===== config.mk =====
export PLATFORM = asap7
export DESIGN_NAME = boot_sequencer
export DESIGN_NICKNAME = d
export VERILOG_FILES = /design/src/rtl/boot_sequencer_pkg.sv /design/src/rtl/bram_stream_writer.sv /design/src/rtl/boot_sequencer.sv
export SDC_FILE = /design/constraint.sdc
export NUM_CORES = 1
export LEC_CHECK = 0
export BUFFER_PORTS_ARGS = -buffer_cell BUFx4_ASAP7_75t_R
export CAP_MARGIN = 20
export CORE_ASPECT_RATIO = 1.2
export CORE_MARGIN = 1
export CORE_UTILIZATION = 57
export CORNER = BC
export CTS_BUF_LIST = BUFx4_ASAP7_75t_R
export CTS_CLUSTER_SIZE = 40
export DETAILED_ROUTE_END_ITERATION = 10
export PLACE_DENSITY = 0.94
export SLEW_MARGIN = 20
export SYNTH_ARGS = -nofsm -noshare
export SYNTH_HDL_FRONTEND = slang
export SYNTH_SLANG_ARGS = --single-unit

===== constraint.sdc =====
# times in ps, capacitances in fF
create_clock -name clk -period 450 [get_ports clk]
set_clock_uncertainty 10 [all_clocks]
set_input_delay 0 -clock clk [delete_from_list [all_inputs] [get_ports clk]]
set_output_delay 0 -clock clk [all_outputs]
set_load 1 [all_outputs]

===== src/rtl/boot_sequencer_pkg.sv =====
// Shared widths, FSM encodings and status bit positions for the rv32i boot sequencer.
package boot_sequencer_pkg;

    localparam int unsigned ADDR_WIDTH_DEF = 10;
    localparam int unsigned DATA_WIDTH_DEF = 32;
    localparam int unsigned I_BRAM_DEPTH   = 256;
    localparam int unsigned CNT_W          = 9;
    localparam int unsigned CYC_W          = 32;
    localparam int unsigned STATE_W        = 3;

    localparam logic [STATE_W-1:0] ST_IDLE   = 3'd0;
    localparam logic [STATE_W-1:0] ST_LOAD_D = 3'd1;
    localparam logic [STATE_W-1:0] ST_LOAD_I = 3'd2;
    localparam logic [STATE_W-1:0] ST_FLUSH  = 3'd3;
    localparam logic [STATE_W-1:0] ST_RUN    = 3'd4;
    localparam logic [STATE_W-1:0] ST_HALT   = 3'd5;

    localparam int unsigned STAT_BUSY  = 0;
    localparam int unsigned STAT_DONE  = 1;
    localparam int unsigned STAT_ERROR = 2;
    localparam int unsigned STAT_W     = 3;

    // States during which the sequencer refuses a new start.
    function automatic logic is_busy_state(input logic [STATE_W-1:0] st);
        return st inside {ST_LOAD_D, ST_LOAD_I, ST_FLUSH, ST_RUN};
    endfunction

endpackage


===== src/rtl/bram_stream_writer.sv =====
// Turns accepted host words into sequential registered BRAM writes; flags the last word.
module bram_stream_writer
    import boot_sequencer_pkg::*;
#(
    parameter int unsigned ADDR_WIDTH = ADDR_WIDTH_DEF,
    parameter int unsigned DATA_WIDTH = DATA_WIDTH_DEF,
    parameter int unsigned MAX_WORDS  = I_BRAM_DEPTH
) (
    input  logic                  clk,
    input  logic                  rst,
    input  logic                  en,
    input  logic                  clear,
    input  logic                  s_valid,
    input  logic                  s_ready,
    input  logic [DATA_WIDTH-1:0] s_data,
    input  logic [CNT_W-1:0]      count,
    output logic [ADDR_WIDTH-1:0] w_addr,
    output logic [DATA_WIDTH-1:0] w_dat,
    output logic                  w_enb,
    output logic                  last_c
);

    localparam int unsigned IDX_W = (MAX_WORDS > 1) ? $clog2(MAX_WORDS) : 1;

    logic [IDX_W-1:0] idx;
    logic             accept_c;

    assign accept_c = en & s_valid & s_ready;
    assign last_c   = accept_c & (CNT_W'(idx) == (count - CNT_W'(1)));

    // Word index and one-cycle-delayed write port.
    always_ff @(posedge clk or negedge rst) begin
        if (!rst) begin
            idx    <= '0;
            w_addr <= '0;
            w_dat  <= '0;
            w_enb  <= 1'b0;
        end else begin
            w_enb <= accept_c;
            if (accept_c) begin
                w_addr <= ADDR_WIDTH'({idx, 2'b00});
                w_dat  <= s_data;
            end
            if (clear || last_c) begin
                idx <= '0;
            end else if (accept_c) begin
                idx <= idx + IDX_W'(1);
            end
        end
    end

endmodule


===== src/rtl/boot_sequencer.sv =====
// Loads data then instruction BRAM from a host stream, then runs the core for a budget or until halted.
module boot_sequencer
    import boot_sequencer_pkg::*;
#(
    parameter int unsigned ADDR_WIDTH = ADDR_WIDTH_DEF,
    parameter int unsigned DATA_WIDTH = DATA_WIDTH_DEF,
    parameter int unsigned MAX_WORDS  = I_BRAM_DEPTH
) (
    input  logic                  clk,
    input  logic                  rst,
    input  logic                  start,
    input  logic [CNT_W-1:0]      data_count,
    input  logic [CNT_W-1:0]      instr_count,
    input  logic [CYC_W-1:0]      run_cycles,
    input  logic                  halt_req,
    input  logic                  s_valid,
    input  logic [DATA_WIDTH-1:0] s_data,
    output logic                  s_ready,
    output logic [ADDR_WIDTH-1:0] d_w_addr,
    output logic [DATA_WIDTH-1:0] d_w_dat,
    output logic                  d_w_enb,
    output logic [ADDR_WIDTH-1:0] i_w_addr,
    output logic [DATA_WIDTH-1:0] i_w_dat,
    output logic                  i_w_enb,
    output logic                  d_bram_init_done,
    output logic                  cpu_rst,
    output logic                  pc_stall,
    output logic                  i_r_enb,
    output logic                  rd_enbl,
    output logic                  busy,
    output logic                  done,
    output logic                  error,
    output logic [CYC_W-1:0]      cycle_count
);

    localparam logic [CNT_W-1:0] MAX_CNT = CNT_W'(MAX_WORDS);

    logic [STATE_W-1:0] state_q, state_nxt;
    logic [CNT_W-1:0]   d_cnt_q, d_cnt_nxt;
    logic [CNT_W-1:0]   i_cnt_q, i_cnt_nxt;
    logic [CYC_W-1:0]   cycle_nxt;
    logic [STAT_W-1:0]  status_q, status_nxt;
    logic               err_nxt;
    logic               init_done_nxt;
    logic               s_ready_nxt;
    logic               cpu_rst_nxt;
    logic               pc_stall_nxt;
    logic               run_en_nxt;
    logic               clear_c;
    logic               d_last_c;
    logic               i_last_c;

    assign busy  = status_q[STAT_BUSY];
    assign done  = status_q[STAT_DONE];
    assign error = status_q[STAT_ERROR];

    bram_stream_writer #(
        .ADDR_WIDTH (ADDR_WIDTH),
        .DATA_WIDTH (DATA_WIDTH),
        .MAX_WORDS  (MAX_WORDS)
    ) u_d_writer (
        .clk     (clk),
        .rst     (rst),
        .en      (state_q == ST_LOAD_D),
        .clear   (clear_c),
        .s_valid (s_valid),
        .s_ready (s_ready),
        .s_data  (s_data),
        .count   (d_cnt_q),
        .w_addr  (d_w_addr),
        .w_dat   (d_w_dat),
        .w_enb   (d_w_enb),
        .last_c  (d_last_c)
    );

    bram_stream_writer #(
        .ADDR_WIDTH (ADDR_WIDTH),
        .DATA_WIDTH (DATA_WIDTH),
        .MAX_WORDS  (MAX_WORDS)
    ) u_i_writer (
        .clk     (clk),
        .rst     (rst),
        .en      (state_q == ST_LOAD_I),
        .clear   (clear_c),
        .s_valid (s_valid),
        .s_ready (s_ready),
        .s_data  (s_data),
        .count   (i_cnt_q),
        .w_addr  (i_w_addr),
        .w_dat   (i_w_dat),
        .w_enb   (i_w_enb),
        .last_c  (i_last_c)
    );

    // Next state plus next value of every registered output.
    always_comb begin
        state_nxt     = state_q;
        d_cnt_nxt     = d_cnt_q;
        i_cnt_nxt     = i_cnt_q;
        cycle_nxt     = cycle_count;
        err_nxt       = status_q[STAT_ERROR];
        init_done_nxt = d_bram_init_done;
        clear_c       = 1'b0;

        case (state_q)
            ST_IDLE, ST_HALT: begin
                if (start) begin
                    if ((data_count > MAX_CNT) || (instr_count > MAX_CNT)) begin
                        err_nxt = 1'b1;
                    end else begin
                        err_nxt       = 1'b0;
                        cycle_nxt     = '0;
                        clear_c       = 1'b1;
                        init_done_nxt = 1'b0;
                        d_cnt_nxt     = data_count;
                        i_cnt_nxt     = instr_count;
                        if (data_count != '0) begin
                            state_nxt = ST_LOAD_D;
                        end else if (instr_count != '0) begin
                            state_nxt = ST_LOAD_I;
                        end else begin
                            state_nxt = ST_FLUSH;
                        end
                    end
                end
            end
            ST_LOAD_D: begin
                if (d_last_c) begin
                    state_nxt = (i_cnt_q == '0) ? ST_FLUSH : ST_LOAD_I;
                end
            end
            ST_LOAD_I: begin
                if (i_last_c) begin
                    state_nxt = ST_FLUSH;
                end
            end
            ST_FLUSH: begin
                state_nxt     = ST_RUN;
                init_done_nxt = 1'b1;
            end
            ST_RUN: begin
                cycle_nxt = cycle_count + CYC_W'(1);
                if (halt_req || ((run_cycles != '0) && (cycle_nxt == run_cycles))) begin
                    state_nxt = ST_HALT;
                end
            end
            default: state_nxt = ST_IDLE;
        endcase

        s_ready_nxt  = (state_nxt == ST_LOAD_D) || (state_nxt == ST_LOAD_I);
        cpu_rst_nxt  = !((state_nxt == ST_RUN) || (state_nxt == ST_HALT));
        pc_stall_nxt = (state_nxt != ST_RUN);
        run_en_nxt   = (state_nxt == ST_RUN);

        status_nxt             = '0;
        status_nxt[STAT_BUSY]  = is_busy_state(state_nxt);
        status_nxt[STAT_DONE]  = (state_nxt == ST_HALT);
        status_nxt[STAT_ERROR] = err_nxt;
    end

    always_ff @(posedge clk or negedge rst) begin
        if (!rst) begin
            state_q          <= ST_IDLE;
            d_cnt_q          <= '0;
            i_cnt_q          <= '0;
            cycle_count      <= '0;
            status_q         <= '0;
            d_bram_init_done <= 1'b0;
            s_ready          <= 1'b0;
            cpu_rst          <= 1'b1;
            pc_stall         <= 1'b1;
            i_r_enb          <= 1'b0;
            rd_enbl          <= 1'b0;
        end else begin
            state_q          <= state_nxt;
            d_cnt_q          <= d_cnt_nxt;
            i_cnt_q          <= i_cnt_nxt;
            cycle_count      <= cycle_nxt;
            status_q         <= status_nxt;
            d_bram_init_done <= init_done_nxt;
            s_ready          <= s_ready_nxt;
            cpu_rst          <= cpu_rst_nxt;
            pc_stall         <= pc_stall_nxt;
            i_r_enb          <= run_en_nxt;
            rd_enbl          <= run_en_nxt;
        end
    end

endmodule


==> results of run 1 <==
[through the flow]
step           total power [mW]  hold WS (ps)  instance area [um^2]    util
2_1_floorplan             1.371        -35.79                 139.0       -
3_3_place_gp              1.626         10.99                 160.6  0.7054
3_5_place_dp              1.645         11.06                 160.6  0.7054
4_1_cts                   2.119        -14.39                 187.0  0.8213
5_1_grt                   2.231        0.9938                 187.6  0.8239
6_report                  2.190         2.935                 187.6  0.8239
[worst min-delay path by stage]
stage | from | end | slack (ps) | depth (start not counted)
after detailed placement | data_count[2] | d_cnt_q[2]$_DFFE_PN0P_ | 11 | 2
after global placement | data_count[4] | d_cnt_q[4]$_DFFE_PN0P_ | 11 | 2
final | run_cycles[28] | pc_stall$_DFF_PN1_ | 3 | 6
after CTS | instr_count[6] | i_cnt_q[6]$_DFFE_PN0P_ | -14 | 5
after global routing | run_cycles[28] | pc_stall$_DFF_PN1_ | 1 | 6
after floorplan | rst | cpu_rst$_DFF_PN1_ | -36 | 0
[cell type report]
| type | count | area (um^2) | share of cell area |
|---|---|---|---|
| Timing Repair Buffer | 516 | 43.94 | 0.2343 |
| Clock buffer | 18 | 1.837 | 0.009793 |
| Multi-Input combinational cell | 592 | 60.54 | 0.3227 |
| Inverter | 160 | 6.998 | 0.03731 |
| Tie cell | 163 | 7.130 | 0.03801 |
| Clock inverter | 14 | 3.310 | 0.01764 |
| Sequential cell | 159 | 60.27 | 0.3213 |
| Tap cell | 122 | 3.558 | 0.01896 |
[logic make-up (layout without fill, tap and decap cells)]
| family | count (synthesis) | in the layout |
|---|---|---|
| AOI/OAI and AO/OA | 227 | 227 |
| other | 2 | 163 |
| and+or+nand+nor | 314 | 314 |
| xor gates and xnor gates | 51 | 51 |
| DFF | 159 | 159 |
| buffers and inverters | 209 | 708 |
[what timing repair did]
item | CTS | global route
setup endpoints to repair | 0 | 0
setup buffers | 0 | 0
endpoints found under the hold margin | 184 | 4
hold buffers | 290 | 8
[critical path, cell delays in order, from the launching register on]
cell         delay (ps)
DFFASRHQNx1          60
OR3x1                44
OR3x1                54
OR4x1                39
AO32x1               28
XNOR2x1              16
OR5x1                30
OR5x1                36
BUFx2                21
NAND2x2              10
OA21x2               19
[power by group]
group	switching, mW	internal [mW]
Combinational	0.430	0.596
Sequential	0.147	0.644
Clock	0.244	0.128
[registers in the layout, summed over array words and instances (netlist names), 8 cells and up]
register and flops:
cycle_count 32, u_d_writer.w_dat 32, u_i_writer.w_dat 32, d_cnt_q 9, i_cnt_q 9, u_d_writer.idx 8, u_d_writer.w_addr 8, u_i_writer.idx 8
u_i_writer.w_addr 8
[cells in the final DEF, fill, tap and decap left out, drive strengths merged, types with 15 or more instances in the layout]
| cell type | n |
|---|---|
| DFFASRHQN | 159 |
| XNOR2 | 36 |
| OR3 | 39 |
| OR4 | 30 |
| AO32 | 16 |
| OA21 | 38 |
| BUF | 534 |
| INV | 166 |
| TIEHI | 159 |
| NAND2 | 34 |
| NOR2 | 39 |
| OR2 | 16 |
| AND3 | 35 |
| AND2 | 80 |
| XOR2 | 15 |
| AO21 | 129 |
| OAI21 | 23 |
[layer usage]
| metal | track usage | vias up | wire length, um |
|---|---|---|---|
| M1 | - | 4315 | - |
| M2 | 0.3620 | 6641 | 1146 |
| M3 | 0.3765 | 1580 | 2237 |
| M4 | 0.05480 | 167 | 739 |
| M5 | 0.03811 | 2 | 139 |
| M6 | 0.0004257 | 2 | 1 |
| M7 | 0.001536 | - | 4 |
==> results.ini, run 1 <==
[outcome]
status = finished, final reports clean

[global_routing]
grt_start_max_net_pins = 90
globalRouteOverflowTotal = 0
grt_pass1_wl_um = 6323
first_global_vias = 11600
grt.total_usage = 0.1705

[worst_setup_path]
cp.required_ps = 485
cp-start-kind = flip-flop
worstReg2RegEnd = status_q[0]$_DFF_PN0_
endpoint = status_q[0]$_DFF_PN0_
startpoint = cycle_count[0]$_DFFE_PN0P_
reg2reg_depth = 10
r2r_slack_ps = 65
r2r-start = cycle_count[0]$_DFFE_PN0P_
worstSetupPathType = flip-flop to flip-flop
cp-end-kind = flip-flop
crit_fanout = 10
cp.arrival_ps = 420

[logic_synthesis]
syn_inst = 962
yosys.cell_types.count = 37
synthTopCellsByCount = INVx1 (160), DFFASRHQNx1 (159), AO21x1 (129)
synth_top_flop_cell = DFFASRHQNx1
synth_fa_ha_area_frac = 0
synth_compound_area_frac = 0.1722
synthArstFlopShare = 1.000
netlist_area_um2 = 131.9
synth_comb_area_leader = simple AND/OR/NAND/NOR gates
synthDominantCellAreaShare = 0.4568
yosysSeqAreaShare = 0.4568
synth-simple-area-share = 0.2245
yosysTopAreaCell = DFFASRHQNx1
ys_top_cells_by_area = DFFASRHQNx1 (46%), AO21x1 (8.6%), AND2x2 (5.3%), INVx1 (5.3%), XNOR2x2 (4.3%)
yosysWarnings = 1
avgSynthCellArea_um2 = 0.1372
yosys.cell_count.top_type = INVx1
ys_ff_latch = 159
synth-xor-area-share = 0.06210

[sta]
setup_viol_count_final = 0
finalSetupTns_ps = 0
final.setup.worst_slack_ps = 64.67
fin_crit_ps = 385.3
relSlewSlack = 0.3580
rsz0062_at_grt = no
clock.fmax_mhz = 2595
final.period_utilization = 0.8563
drv_slew = 0
hold_viol = 0
worst_slew_pin_slew_ps = 205.4

[clocking]
h-tree-depth = 4
clockBufferDepth = 2
numCtsBuffers = 17
cts.sinks = 159
cts_root_buffer = BUFx4
tritoncts = done
insertion_delay_ps = 60
path_clk_slew_ps = 23

[layout]
fill_cells = 786
diodes = 0
fin_nets = 1696
drive_above_1_share = 0.4568
fin_cells = 1744
area_growth_pct = 42.17

[route]
firstDrtPassIters = 4
wire_per_inst_um = 2.447
route.detailed.drc = 0
drt-vias-per-instance = 7.286
drt_wl_total_um = 4268
via_count = 12707
drtIter0Drc = 322
ant_nets = 0

[die]
coreArea_um2 = 227.7
fp.dieH_um = 18.67
ios = 214
die_area_um2 = 296.6
placementRows = 61
die-width_um = 15.89
start_util = 0.5795

[placed_design]
dp_slack_ps = 81.22
portBuffers = 209
dp_cells = 1414
dpl.hpwl_um = 2346
gp_congestion = 0.5759

[pwr]
power_density_nw_per_um2 = 11670
power_leakage_nw = 100.3
ir_worst_vdd_mv = 5.618

[flow_run]
drv_cap = 0

[min_path]
holdCritPathClass = primary input to flip-flop

Power figures use the tool's default switching activity.
==> run 2: changes to the inputs <==
--- a/config.mk
+++ b/config.mk
@@ -15,6 +15,7 @@
 export CTS_CLUSTER_SIZE = 40
 export DETAILED_ROUTE_END_ITERATION = 10
 export PLACE_DENSITY = 0.94
+export RECOVER_POWER = 100
 export SLEW_MARGIN = 20
 export SYNTH_ARGS = -nofsm -noshare
 export SYNTH_HDL_FRONTEND = slang
==> results.ini, run 2 (same netlist as run 1, synthesis figures left out) <==
[layout]
final_common_cell = BUFx2
utilization = 0.8229
diodes = 0
layout_common_cells = BUFx2 (303), BUFx4 (227), INVx1 (160)
fill_cells = 789
top_regs = cycle_count x32, u_d_writer.w_dat x32, u_i_writer.w_dat x32
area_growth_pct = 41.99
multi_input_area_um2 = 60.48
seq_area_um2 = 60.27
drive_above_1_share = 0.4562
fin_nets = 1696

[pwr]
power_leakage_nw = 100.0
switching_share = 0.3748
combPwrFrac = 0.468
ir_worst_vdd_mv = 5.621
power_density_nw_per_um2 = 11690
p_sw_mw = 0.8207
seq_power_share = 0.362
clkPwrFrac = 0.170
power.internal_mw = 1.369

[route]
drtIter0Drc = 305
drt_wl_total_um = 4265
firstDrtPassIters = 4
wire_per_inst_um = 2.446
route.detailed.drc = 0
ant_nets = 0
drt-vias-per-instance = 7.323
via_count = 12772

[worst_setup_path]
reg2reg_depth = 10
path_delay_family = simple AND/OR/NAND/NOR gates
worstSetupPathType = flip-flop to flip-flop
path_cells = OR3x1 > OR3x1 > OR4x1 > NAND2x1 > AOI211x1 > OR4x1 > OR5x1 > BUFx2 > NAND2x1 > OA21x2
cp-end-kind = flip-flop
cp.depth = 10
r2r-start = cycle_count[0]$_DFFE_PN0P_
cp.arrival_ps = 422
crit_path_top_delay_cell = DFFASRHQNx1
r2r_slack_ps = 62
cp-start-kind = flip-flop
cp.required_ps = 485
worstReg2RegEnd = status_q[0]$_DFF_PN0_
startpoint = cycle_count[0]$_DFFE_PN0P_
critical-path-max-stage-delay_ps = 60
crit_buf_inv = 1
endpoint = status_q[0]$_DFF_PN0_
crit_fanout = 10

[sta]
worst_slew_pin_slew_ps = 340.5
hold_viol = 0
clock.fmax_mhz = 2578
finalSetupTns_ps = 0
fin_crit_ps = 387.8
drv_slew = 39
rsz0062_at_grt = no
setup_viol_count_final = 0
relSlewSlack = -0.06413
final.period_utilization = 0.8618

[outcome]
status = finished with violations
failed_checks = max-slew violations

[die]
placementRows = 61
die_area_um2 = 296.6
fp.dieH_um = 18.67
coreArea_um2 = 227.7
start_util = 0.5795
die-width_um = 15.89
ios = 214

[clocking]
tritoncts = done
cts_root_buffer = BUFx4
insertion_delay_ps = 60
hold_buffers = 290
post_cts.repair.setup_buffers = 0
h-tree-depth = 4
clockBufferDepth = 2
numCtsBuffers = 17
path_clk_slew_ps = 23
cts.sinks = 159

[global_routing]
first_global_vias = 11600
globalRouteOverflowTotal = 0
grt.total_usage = 0.1705
grt_pass1_wl_um = 6323
grt_start_max_net_pins = 90

[min_path]
holdCritPathClass = primary input to flip-flop

[placed_design]
portBuffers = 209
dpl.hpwl_um = 2346
gp_congestion = 0.5759

[flow_run]
drv_cap = 0

run 2: changes by cell type in the layout (fill, tap and decap cells not counted):
cell / previous run / this run
NAND2x2: 1 / 0
NAND2x1: 33 / 34
BUFx3: 9 / 4
BUFx2: 297 / 303
BUFx8: 1 / 0
run 2: worst min path at each step:
stage / startpoint / endpoint / slack, ps / cells past startpoint
2_1_floorplan: rst / cpu_rst$_DFF_PN1_ / -36 / 0
3_3_place_gp: data_count[4] / d_cnt_q[4]$_DFFE_PN0P_ / 11 / 2
3_5_place_dp: data_count[2] / d_cnt_q[2]$_DFFE_PN0P_ / 11 / 2
4_1_cts: instr_count[6] / i_cnt_q[6]$_DFFE_PN0P_ / -14 / 5
5_1_grt: run_cycles[28] / pc_stall$_DFF_PN1_ / 1 / 6
6_report: run_cycles[28] / pc_stall$_DFF_PN1_ / 3 / 6
run 2: worst reg2reg max path, delay by kind of cell (launching register included):
kind | cells | stage delay, ps
buffers and inverters | 1 | 20
AO/OA/AOI/OAI | 2 | 37
AND/OR/NAND/NOR | 7 | 247
flip-flops | 1 | 60
run 2: power by group through the flow:
stage | Clock (mW) | Combinational [mW] | Sequential (mW)
CTS | 0.366 | 0.976 | 0.777
finish | 0.372 | 1.03 | 0.792
detailed placement | 0 | 0.854 | 0.791
floorplan | 0 | 0.611 | 0.759
global placement | 0 | 0.839 | 0.787
global route | 0.384 | 1.05 | 0.797
run 2: layout make-up:
type,instances,share of cell area
clock inverters,14,0.01767
clock buffers,18,0.009805
repair buffers,516,0.2336
well taps,122,0.01899
multi-input cells,592,0.3228
flip-flops and latches,159,0.3217
tie cells,163,0.03805
inverters,160,0.03735
run 2: metrics by stage:
stage / total power, mW / area, um^2 / hold slack, ps / worst slack, ps / cells
after detailed placement: 1.645 / 160.6 / 11.06 / 81.22 / 1414
after floorplan: 1.371 / 139.0 / -35.79 / 119.6 / 1123
after global routing: 2.232 / 187.4 / 0.9938 / 55.23 / 1744
after global placement: 1.626 / 160.6 / 10.99 / 85.67 / 1414
final: 2.190 / 187.4 / 3.406 / 62.17 / 1744
after CTS: 2.119 / 187.0 / -14.39 / 68.37 / 1736
run 2: per-layer routing:
layer  GRT usage  part of all wire  vias to the layer above  wire length [um]
M7      0.001536           0.00094                        -                 4
M5       0.03811             0.031                        4               132
M2        0.3620              0.27                     6714              1152
M3        0.3765              0.52                     1582              2239
M6     0.0004257           0.00047                        2                 2
M4       0.05480              0.17                      155               733
M1             -                 -                     4315                 -
==> run 3: changes to the inputs <==
--- a/config.mk
+++ b/config.mk
@@ -9,12 +9,12 @@
 export CAP_MARGIN = 20
 export CORE_ASPECT_RATIO = 1.2
 export CORE_MARGIN = 1
-export CORE_UTILIZATION = 57
+export CORE_UTILIZATION = 52
 export CORNER = BC
 export CTS_BUF_LIST = BUFx4_ASAP7_75t_R
 export CTS_CLUSTER_SIZE = 40
 export DETAILED_ROUTE_END_ITERATION = 10
-export PLACE_DENSITY = 0.94
+export PLACE_DENSITY = 0.91
 export RECOVER_POWER = 100
 export SLEW_MARGIN = 20
 export SYNTH_ARGS = -nofsm -noshare
==> constraint.sdc (replaced) <==
# times in ps, capacitances in fF
create_clock -name clk -period 325 [get_ports clk]
set_clock_uncertainty 10 [all_clocks]
set_input_delay 0 -clock clk [delete_from_list [all_inputs] [get_ports clk]]
set_output_delay 0 -clock clk [all_outputs]
set_load 1 [all_outputs]
==> results.ini, run 3 (same netlist as run 1, synthesis figures left out) <==
[sta]
final.setup.worst_slack_ps = -0.3158
drv_slew = 0
rsz0062_at_grt = yes
clock.fmax_mhz = 3074
worst_slew_pin_slew_ps = 211.2
fin_crit_ps = 325.3
hold_viol = 0
relSlewSlack = 0.3399
final.period_utilization = 1.001
whs_ps = 1.447
setup_viol_count_final = 1

[pwr]
clkPwrFrac = 0.156
switching_share = 0.3587
seq_power_share = 0.355
power.internal_mw = 1.911
power_leakage_nw = 108.5
combPwrFrac = 0.489
power_density_nw_per_um2 = 15550
power_mw = 2.980
ir_worst_vdd_mv = 5.419
p_sw_mw = 1.069

[worst_setup_path]
cp-end-kind = flip-flop
r2r_slack_ps = -0.3
worstSetupPathType = flip-flop to flip-flop
r2r-start = cycle_count[2]$_DFFE_PN0P_
critical-path-max-stage-delay_ps = 45
crit_path_top_delay_cell = DFFASRHQNx1
reg2reg_depth = 10
cpMostUsedCell = OR4x1
cp-start-kind = flip-flop
path_cells = OR3x2 > BUFx3 > OR4x1 > XNOR2x2 > AO21x1 > OR4x1 > OR4x1 > OR5x2 > NAND2x2 > OA21x2
crit_buf_inv = 1
path_delay_family = simple AND/OR/NAND/NOR gates
worstReg2RegEnd = status_q[0]$_DFF_PN0_
cp.required_ps = 358
crit_fanout = 6
cp.arrival_ps = 359

[outcome]
status = finished with violations
failed_checks = negative setup slack

[die]
coreArea_um2 = 250.1
placementRows = 64
ios = 214
die-width_um = 16.54
fp.dieH_um = 19.45
die_area_um2 = 321.7
start_util = 0.5276

[layout]
final_cell_area_um2 = 191.7
multi_input_area_um2 = 60.74
fill_cells = 945
final_common_cell = BUFx2
area_growth_pct = 45.27
layout_common_cells = BUFx2 (305), BUFx4 (227), INVx1 (160)
fin_nets = 1758
diodes = 0
seq_area_um2 = 60.27
fin_cells = 1812
top_regs = cycle_count x32, u_d_writer.w_dat x32, u_i_writer.w_dat x32
drive_above_1_share = 0.4798

[flow_run]
drv_cap = 0

[route]
wl_m4_um = 656
wl_m3_um = 2085
wire_per_inst_um = 2.228
ant_nets = 0
drt-vias-per-instance = 6.965
via_count = 12620
drtIter0Drc = 291
firstDrtPassIters = 4
drt_wl_total_um = 4037
route.detailed.drc = 0
m2_length_um = 1129

[global_routing]
globalRouteOverflowTotal = 0
first_global_vias = 11688
grt.total_usage = 0.1491
grt_pass1_wl_um = 6169
grt_start_max_net_pins = 64

[placed_design]
gp_congestion = 0.6284
dpl.hpwl_um = 2382
dp_cells = 1472
portBuffers = 209
placed_cell_area_um2 = 165.5
dp_slack_ps = -4.505

[min_path]
holdCritPathClass = primary input to flip-flop
min_to = state_q[0]$_DFF_PN0_
holdCritStartpoint = run_cycles[15]
hold-path-cell-count = 6

[clocking]
cts_root_buffer = BUFx4
cts.sinks = 159
h-tree-depth = 4
tritoncts = done
path_clk_slew_ps = 20
numCtsBuffers = 17
insertion_delay_ps = 58
clockBufferDepth = 2

-- run 3: worst min-delay path, delay by kind of cell --
kind,cells,cell delay (ps)
xor gates and xnor gates,1,15
buffers and inverters,2,29
and+or+nand+nor,3,35
-- run 3: worst max path at each step --
stage,start,to,slack (ps),cells past startpoint
final,cycle_count[2]$_DFFE_PN0P_,status_q[0]$_DFF_PN0_,-0.3,10
after global routing,cycle_count[2]$_DFFE_PN0P_,status_q[0]$_DFF_PN0_,-5,10
after CTS,cycle_count[7]$_DFFE_PN0P_,s_ready$_DFF_PN0_,0.6,9
after detailed placement,cycle_count[7]$_DFFE_PN0P_,status_q[1]$_DFF_PN0_,-5,9
after global placement,cycle_count[7]$_DFFE_PN0P_,status_q[1]$_DFF_PN0_,0.6,9
after floorplan,cycle_count[11]$_DFFE_PN0P_,status_q[0]$_DFF_PN0_,-4,12
-- run 3: final cells by class --
| cell class | instances | area share |
|---|---|---|
| inverters | 160 | 0.03651 |
| clock inverters | 14 | 0.009128 |
| tie cells | 163 | 0.03719 |
| well taps | 128 | 0.01947 |
| clock buffers | 18 | 0.009584 |
| flip-flops and latches | 159 | 0.3144 |
| multi-input cells | 592 | 0.3169 |
| repair buffers | 578 | 0.2568 |
-- run 3: per-layer routing --
| layer | vias up | part of all wire | GRT usage |
|---|---|---|---|
| M7 | - | 0.00050 | 0.0008708 |
| M6 | 2 | 0.00025 | 0.0005864 |
| M5 | 2 | 0.040 | 0.04568 |
| M4 | 162 | 0.16 | 0.05674 |
| M3 | 1372 | 0.52 | 0.3187 |
| M2 | 6642 | 0.28 | 0.3055 |
| M1 | 4440 | - | - |
-- run 3: power groups by stage --
stage	sequential, mW	clock (mW)	combinational, mW
after floorplan	1.05	0	0.847
after global placement	1.06	0	1.23
after detailed placement	1.07	0	1.25
after CTS	1.05	0.463	1.42
after global routing	1.07	0.485	1.51
final	1.06	0.465	1.46
-- run 3: stage by stage --
step	util	setup TNS, ps
floorplan	-	-7.236
global placement	0.6618	0
detailed placement	0.6618	-12.83
CTS	0.7635	0
global route	0.7665	-13.93
finish	0.7665	-0.3158
-- run 3: timing repair --
action,CTS,global route
endpoints found under the setup margin,5,5
hold buffers,295,0
pin swaps,0,23
setup buffers,2,11
hold endpoints to repair,185,0
